**config.mk**
```make
export PLATFORM = ihp-sg13g2
export DESIGN_NAME = sync_upcount_ctl
export DESIGN_NICKNAME = d
export VERILOG_FILES = /design/src/rtl/sync_upcount_ctl.sv
export SDC_FILE = /design/constraint.sdc
export NUM_CORES = 1
export LEC_CHECK = 0
export BUFFER_PORTS_ARGS = -buffer_cell sg13g2_buf_2
export CAP_MARGIN = 20
export CORE_AREA = 20 20 83 86
export CTS_CLUSTER_DIAMETER = 30
export DETAILED_ROUTE_END_ITERATION = 10
export DIE_AREA = 0 0 103 106
export PLACE_DENSITY = 0.47
export SLEW_MARGIN = 20
export SYNTH_ARGS = -nofsm -noshare
export SYNTH_HDL_FRONTEND = slang
export SYNTH_SLANG_ARGS = --single-unit
```
**constraint.sdc**
```tcl
create_clock -name clk -period 1.28 [get_ports clk]
set_input_delay 0.064 -clock clk [delete_from_list [all_inputs] [get_ports clk]]
set_output_delay 0.064 -clock clk [all_outputs]
set_load 0.1 [all_outputs]
```
**src/rtl/sync_upcount_ctl.sv**
```systemverilog
// Up-counter with IDLE/RUN/DONE control: one-shot or wrapping runs to MAX,
// synchronous clamped parallel load, sticky wrap flag.
module sync_upcount_ctl #(
  parameter int WIDTH = 4,
  parameter int MAX   = 15
) (
  input  logic             clk,
  input  logic             rst,
  input  logic             start,
  input  logic             en,
  input  logic             oneshot,
  input  logic             load,
  input  logic [WIDTH-1:0] load_val,
  output logic [WIDTH-1:0] q,
  output logic             busy,
  output logic             tc,
  output logic             done,
  output logic             ovf
);

  typedef enum logic [1:0] {
    IDLE = 2'd0,
    RUN  = 2'd1,
    DONE = 2'd2
  } state_t;

  localparam logic [WIDTH-1:0] MAX_V = WIDTH'(MAX);

  state_t           state_q, state_d;
  logic [WIDTH-1:0] cnt_q, cnt_d;
  logic             ovf_q, ovf_d;
  logic             at_max;

  assign at_max = (cnt_q == MAX_V);

  // NOTE: sequential state uses non-blocking (<=) so every register samples
  // the pre-edge values; blocking here would create order-dependent races.
  always_ff @(posedge clk or negedge rst) begin
    if (!rst) begin
      state_q <= IDLE;
      cnt_q   <= '0;
      ovf_q   <= 1'b0;
    end else begin
      state_q <= state_d;
      cnt_q   <= cnt_d;
      ovf_q   <= ovf_d;
    end
  end

  // NOTE: every next-state signal is given its hold value first so no path
  // through the branches leaves it unassigned (which would infer a latch).
  always_comb begin
    state_d = state_q;
    cnt_d   = cnt_q;
    ovf_d   = ovf_q;

    if (load) begin
      // Clamp keeps the count inside 0..MAX even for out-of-range loads.
      cnt_d = (load_val > MAX_V) ? MAX_V : load_val;
    end else if (start) begin
      cnt_d   = '0;
      ovf_d   = 1'b0;
      state_d = RUN;
    end else if (state_q == RUN && en) begin
      if (!at_max) begin
        cnt_d = cnt_q + 1'b1;
      end else if (oneshot) begin
        state_d = DONE;
      end else begin
        cnt_d = '0;
        ovf_d = 1'b1;
      end
    end
  end

  assign q    = cnt_q;
  assign busy = (state_q == RUN);
  assign done = (state_q == DONE);
  assign tc   = busy && at_max;
  assign ovf  = ovf_q;

endmodule

```
* Yosys cells after proc, flatten, opt, wreduce, memory -nomap -nowiden
Cells that the tools add are included.
** Storage, ports and cells
- Register bits :: 7
- Bits in latches :: 0
- Bits in writable memories :: 0
- ROM bits :: 0
- Output and inout bits :: 8
- Logic and storage cells :: 32
- Memories :: 0
** Operators by class
- $add $sub $neg :: 1
- Multiply operators :: 0
- Div/mod/pow operators :: 0
- $lt $le $gt $ge :: 0
- Eq/ne operators :: 5
- Shift operators :: 0
- Multiplexer cells :: 13
- Bitwise gates (word level) :: 1
- Reduce and logical (&&, ||, !) cells :: 9
** Operator list (count)
- 4-bit 2-to-1 mux :: 5
- 2-bit 2-to-1 mux :: 4
- 4-bit AND reduction :: 2
- 2-bit nonzero test :: 3
- 4-bit by 1-bit adder with 4-bit output, second input constant :: 1
- 4-bit == test, second input constant :: 1
- 1-bit 2-to-1 mux :: 4
- 4-bit != test, second input constant :: 1
- 3-bit nonzero test :: 1
- 2-bit by 1-bit == test with 1-bit output, second input constant :: 1
- 2-bit == test, second input constant :: 1
- 1-bit logical AND :: 2
- 2-bit != test, second input constant :: 1
- 2-bit AND reduction :: 1
- 1-bit inverter :: 1

* Logic depth before layout (Yosys ltp)
Gate-level depths: netlist of run 1.
- Depth in word-level cells :: 5
- Mapped depth :: 4
- Gate-level depth less buffers :: 4

* Worst setup path before layout of run 1
No wires, ideal clock.
- Path kind :: reg2out
- Start :: register cnt_q[3], in the netlist q[3]
- End :: output port tc
- Arrival time :: 1.377 ns
- Path slack :: -0.161 ns
- Stages on the path, launching flop included :: 3
- Path buffers :: 0
- Cell sequence :: dfrbpq_1 > nand4_1 > nor2_1
** On the way
- Cells in the longest elaborated chain, start to end :: 2
** Ends and longest elaborated chain
- from (decl) :: line 30 : logic [WIDTH-1:0] cnt_q, cnt_d;
- from (signal assigned) :: line 45 : cnt_q <= cnt_d;
- 4-bit == test :: line 34 : assign at_max = (cnt_q == MAX_V);
- 1-bit logical AND :: line 79 : assign tc = busy && at_max;
- to (decl) :: line 16 : output logic tc,
Every way passes these cells.

* Final worst setup path of run 1
Ends and elaborated chain as after synthesis.

==> results of run 1 <==
==> flip-flops by register name (all words and copies together), names as in the netlist <==
signal   count
q            4
state_q      2
ovf          1
==> worst reg2reg max path, delay by kind of cell, from the launching register on <==
| kind | cells | stage delay [ns] |
|---|---|---|
| AO/OA/AOI/OAI | 1 | 0.13 |
| flip-flops | 1 | 0.21 |
| AND/OR/NAND/NOR | 3 | 0.47 |
==> power groups by stage <==
stage	Combinational, W	Sequential [W]	Clock (W)
6_report	0.0000821	0.000308	0.0000966
5_1_grt	0.0000883	0.000309	0.000106
4_1_cts	0.0000833	0.000308	0.0000990
3_5_place_dp	0.0000828	0.000312	0
3_3_place_gp	0.0000825	0.000312	0
2_1_floorplan	0.0000211	0.000345	0
==> per-stage QoR <==
step	setup WS (ns)	cell area, µm²
final	0.324	889
after global routing	0.244	889
after CTS	0.316	889
after floorplan	0.0847	702
after detailed placement	0.379	856
after global placement	0.397	856
==> layer usage <==
| layer | wire length [µm] | track usage [%] | vias to the layer above | part of all wire [%] |
|---|---|---|---|---|
| Metal1 | - | - | 212 | - |
| Metal2 | 956 | 5.75 | 155 | 58 |
| Metal3 | 682 | 3.52 | 2 | 41 |
| Metal4 | 16 | 0 | 0 | 0.97 |
| Metal5 | 0 | 0 | - | 0 |
==> worst paths after layout <==
kind                        startpoint    endpoint  slack [ns]
max                               q[3]          tc        0.32
min                        load_val[0]        q[0]        0.08
max reg2reg                 state_q[0]  state_q[0]        0.37
min reg2reg                        ovf         ovf        0.30
max in group asynchronous          rst  state_q[0]        1.09
min in group asynchronous          rst        q[3]        0.16
==> layout make-up <==
type	count	share of cell area (%)
Clock buffer	3	3.06
Clock inverter	1	0.612
Inverter	5	3.06
Multi-Input combinational cell	38	37.3
Sequential cell	7	38.6
Timing Repair Buffer	17	17.3
==> cell usage in the layout, fill, tap and decap left out <==
cell type / count
nand3_1: 1
nand3b_1: 1
nor2b_1: 3
nor3_2: 1
nor2_2: 1
buf_2: 20
nand2b_1: 1
a21o_1: 1
a21oi_1: 2
nand2_1: 9
nor4_1: 1
dfrbpq_1: 7
nor2_1: 9
nand4_1: 1
o21ai_1: 7
inv_1: 6
==> synth_stat cells <==
library cell / n / area share (%)
a21o_1: 1 / 1.8
a21oi_1: 2 / 2.6
dfrbpq_1: 7 / 49
inv_1: 5 / 3.9
nand2_1: 9 / 9.4
nand2b_1: 1 / 1.3
nand3_1: 1 / 1.3
nand3b_1: 1 / 1.8
nand4_1: 1 / 1.6
nor2_1: 10 / 10
nor2b_1: 3 / 3.9
nor3_2: 1 / 2.3
nor4_1: 1 / 1.6
o21ai_1: 7 / 9.1
==> logic make-up (layout without fill, tap and decap cells) <==
logic type / Yosys count / in the layout / synth area share, %
buffers and inverters: 5 / 26 / 3.90
flip-flops: 7 / 7 / 49.1
AO/OA/AOI/OAI: 10 / 10 / 13.5
AND/OR/NAND/NOR: 28 / 28 / 33.5
==> results.md, run 1 <==
* Post-CTS Resized at 0
* Leakage at 179 nW
* Switching Fraction at roughly a quarter
* Post-layout min period at 0.956 ns
* First DRT Iteration DRCs at 22
* Setup total negative slack at 0 ns
* DRC at 0
* ANT nets after route at 0
* Cell Area, Synth at about 700 µm²
* Critical path depth in cells at 3
* Fill count at 288
* Syn Inst Count at 50
* Root Buffer: buf_2
* Crit path capture type: primary output
* Final Util at 23.6%
* Yosys Warn Count at 1
* Max-cap viol count at 0
* DRT Wirelength at around 1700 µm
* Post-Syn Nets at 60
* Number of global-route vias before repair at around 400
* Antenna fix cells at 0
* Overall global routing resource usage at 2.23%
* Post-Layout Cell Count at 71
* IO buf count at 17
* Worst hold stages at 3
* Top delay family on crit path: simple AND/OR/NAND/NOR gates
* Total die area at between 10,000 and 15,000 µm²
* NumNets Final at slightly above 80
* Buffers plus inverters on the worst setup path at 1
* Die Width at 103 µm
* GRT overflow at 0
* Pwr per Cell Area at around 550 nW/µm²
* Switching power at about 0.00012 W
* Seq pwr share at 63.3%
* Peak supply drop at 1.99 mV
* Status: finished, final reports clean
* WP data required at 1.22 ns
* I/O pins at 18
* Clk Latency, worst-skew pair at 0.15 ns
* Hold_ws at ~0.075 ns
* Crit Path Category: reg -> out
* Sequential Area at 343 µm²
* Crit share post-route at 74.7%
* Share of cells above drive strength 1 at 31.0%
* Synthesized flop and latch total at 7
* Initial Util at between 15 and 20%
* Post-CTS Setup Bufs at 0
* Pre-antenna DRT Iters at 3
* Placed wire-length estimate at 1370 µm
* CTS H-tree depth at 1
* RSZ-0062 raised after global routing: false
* Crit-path cells: nand4_1, nor2_2, buf_2
* Power Total at 0.000487 W
* Max-fanout violation count at 0
* Critical Path AT at 0.89 ns
* Int Power at about 0.00037 W
* GP Congestion at 0.488
* Clk pin slew, worst setup/hold paths at 0.05 ns
* Drt wl/cell at 23.3 µm
* Area grow syn2layout at 27.3%
* Clock sinks at 7
* Rows at 16
* R2r worst-path depth at 4
* Clock Power Share at 19.8%
* Hold Vio Cnt, Final at 0
* Multi-input gate area at 332 µm²
* Max-slew violations at 0
* TAP cells at 0
* Clock tree buffer depth at 2
* CP Launch Type: flip-flop
* # setup viols final at 0
* Via density at 5.20
* CTS tree: built
* Largest net degree at the start of global routing at 8
* Placed cells at 67
* Worst-Margin Slew at roughly 0.24 ns
* Comb pwr share at 16.9%
* Mean post-synth cell area at 14.0 µm²
* Yosys cell types at 14
* CP peak stage delay at ~0.23 ns
* Post-synthesis sequential area ratio at 49.1%
* Total CTS buffers at 3
* Slew HR at 90.4%
* Hold Crit Class: in -> reg
* Core Region at 3770 µm²
* F_max at 1050 MHz
* CP max-delay cell: buf_2
* Hold_buf cts at 0
* First-pass GRT wire length at 2520 µm
* Clk_skew at 0.00327 ns
* Crit Path Max Fanout at 4
* Initial antenna violation count at 0
* DIE HEIGHT at ~110 µm
* Vias post-DR at 369
Power figures use the tool's default switching activity.
==> run 2, diff against run 1 <==
--- a/config.mk
+++ b/config.mk
@@ -11,7 +11,7 @@
 export CTS_CLUSTER_DIAMETER = 30
 export DETAILED_ROUTE_END_ITERATION = 10
 export DIE_AREA = 0 0 103 106
-export PLACE_DENSITY = 0.47
+export PLACE_DENSITY = 0.48
 export SLEW_MARGIN = 20
 export SYNTH_ARGS = -nofsm -noshare
 export SYNTH_HDL_FRONTEND = slang
==> constraint.sdc (replaced) <==
create_clock -name clk -period 0.8 [get_ports clk]
set_input_delay 0.04 -clock clk [delete_from_list [all_inputs] [get_ports clk]]
set_output_delay 0.04 -clock clk [all_outputs]
set_load 0.1 [all_outputs]
==> results.md, run 2 (synthesis results as in run 1) <==
* Status: finished, violations left
* Violated checks: negative setup slack
* Total die area at roughly 11,000 µm²
* Highest routing layer actually used: Metal4
* Die Width at 103 µm
* Sequential Area at 350 µm²
* Area grow syn2layout at 49.4%
* Worst-Margin Slew at 0.217 ns
* Comb pwr share at between 10% and 20%
* # setup viols final at 1
* Vias post-DR at 400
* Placed wire-length estimate at approximately 1400 µm
* Hold_ws at 0.0520 ns
* IO buf count at 17
* TAP cells at 0
* Initial Util at between 10% and 20%
* Most frequent cells in the layout: buf_2 (20), buf_1 (8), nand2_1 (7), o21ai_1 (7)
* Root Buffer: buf_2
* Setup total negative slack at -0.00303 ns
* Int Power at 0.000611 W
* Initial antenna violation count at 0
* Worst hold stages at 3
* Most common library cell in the layout ignoring fill and taps: buf_2
* Slew HR at 91.4%
* Metal2 wire length at 954 µm
* DRC at 0
* Clock sinks at 7
* Max reg flops at 4
* Pre-antenna DRT Iters at 2
* WP data required at 0.76 ns
* Post-Layout Cell Count at 82
* Crit Path Category: reg -> out
* Clock tree buffer depth at 2
* RSZ-0062 raised after global routing: true
* Pwr per Cell Area at roughly 770 nW/µm²
* Crit share post-route at 100%
* CTS H-tree depth at 1
* Crit Path Max Fanout at 4
* Rows at 16
* Start of the worst register-to-register path: q[3]
* First-pass GRT wire length at 2640 µm
* Hold path start: load_val[0]
* Total CTS buffers at 3
* DIE HEIGHT at ~110 µm
* Peak supply drop at 4.32 mV
* Placed cells at a little over 70
* Max-slew violations at 0
* Post-layout min period at roughly 0.80 ns
* Post-route worst setup slack at -0.00303 ns
* Final Util at between 20 and 30%
* R2r worst-path depth at 6
* Overall global routing resource usage at between 2 and 2.5%
* Setup crit start: q[3]
* Antenna fix cells at 0
* WL Metal3 at 729 µm
* Hold Crit Class: in -> reg
* NumNets Final at 93
* Max-cap viol count at 0
* Hold Vio Cnt, Final at 0
* Drt wl/cell at between 20 and 25 µm
* Share of cells above drive strength 1 at a little under half
* GP Congestion at around 0.5
* I/O pins at 18
* CTS tree: built
* DR WL Metal4 at 5 µm
* Number of global-route vias before repair at 433
* Max-fanout violation count at 0
* Switching power at 0.000191 W
* First DRT Iteration DRCs at 17
* ANT nets after route at 0
* Core Region at ~3800 µm²
* Fill count at between 200 and 300
* R2R Setup Slk at -0.003 ns
* Largest net degree at the start of global routing at 8
* Critical Path AT at 0.76 ns
* Clock Power Share at 19.2%
* Clk Latency, worst-skew pair at 0.15 ns
* CP Launch Type: flip-flop
* Switching Fraction at 23.8%
* DRT Wirelength at around 1700 µm
* Clk pin slew, worst setup/hold paths at around 0.04 ns
* Seq pwr share at 61.8%
* Multi-input gate area at between 300 and 400 µm²
* GRT overflow at 0
* Crit path capture type: primary output
* Clk_skew at 0.000548 ns
* F_max at about 1200 MHz
* Leakage at 173 nW
* Via density at 4.88
[run 2: cell count changes in the layout (fill, tap and decap cells not counted)]
cell	change
buf_4	+2
nand2_1	-2
buf_1	+8
dfrbpq_2	+4
nand2_2	+2
nor2_2	+5
nor4_2	+1
nor4_1	-1
nor2_1	-5
dfrbpq_1	-4
buf_8	+1
[run 2: repair_timing]
item	4_1_cts	5_1_grt
setup buffers	4	3
gates resized for setup	2	6
endpoints found under the setup margin	2	8
pin swaps	2	3
hold buffers	0	0
[run 2: final timing paths]
path / end
setup / recovery: tc
hold reg to reg: ovf
hold / removal: q[0]
setup reg to reg: ovf
max in group asynchronous: state_q[1]
min in group asynchronous: q[3]
[run 2: metal layers]
metal / vias to the layer above / track usage, %
Metal3: 2 / 3.88
Metal2: 165 / 5.52
Metal5: - / 0
Metal1: 233 / -
Metal4: 0 / 0
[run 2: final cells by class]
type | count | area share, %
multi-input cells | 38 | 35.3
clock buffers | 3 | 2.61
clock inverters | 1 | 0.522
repair buffers | 28 | 25.4
inverters | 5 | 2.61
flip-flops and latches | 7 | 33.6
[run 2: power groups by stage]
stage / Combinational (W) / Sequential, W / Clock (W)
2_1_floorplan: 0.0000345 / 0.000559 / 0
3_3_place_gp: 0.000139 / 0.000504 / 0
3_5_place_dp: 0.000138 / 0.000504 / 0
4_1_cts: 0.000147 / 0.000496 / 0.000159
5_1_grt: 0.000163 / 0.000497 / 0.000175
6_report: 0.000152 / 0.000496 / 0.000154
[run 2: stage by stage]
stage	area [µm²]	power [W]	setup slack [ns]
2_1_floorplan	720	0.000593	-0.176
3_3_place_gp	925	0.000643	0.0374
3_5_place_dp	925	0.000642	0.0306
4_1_cts	992	0.000802	-0.0141
5_1_grt	1040	0.000835	-0.101
6_report	1040	0.000802	-0.00303
[run 2: worst max-delay path: stages, from the launching register on]
cell and delay (ns):
dfrbpq_2 0.20, nand4_1 0.14, buf_1 0.10, nor2_2 0.06
buf_8 0.11
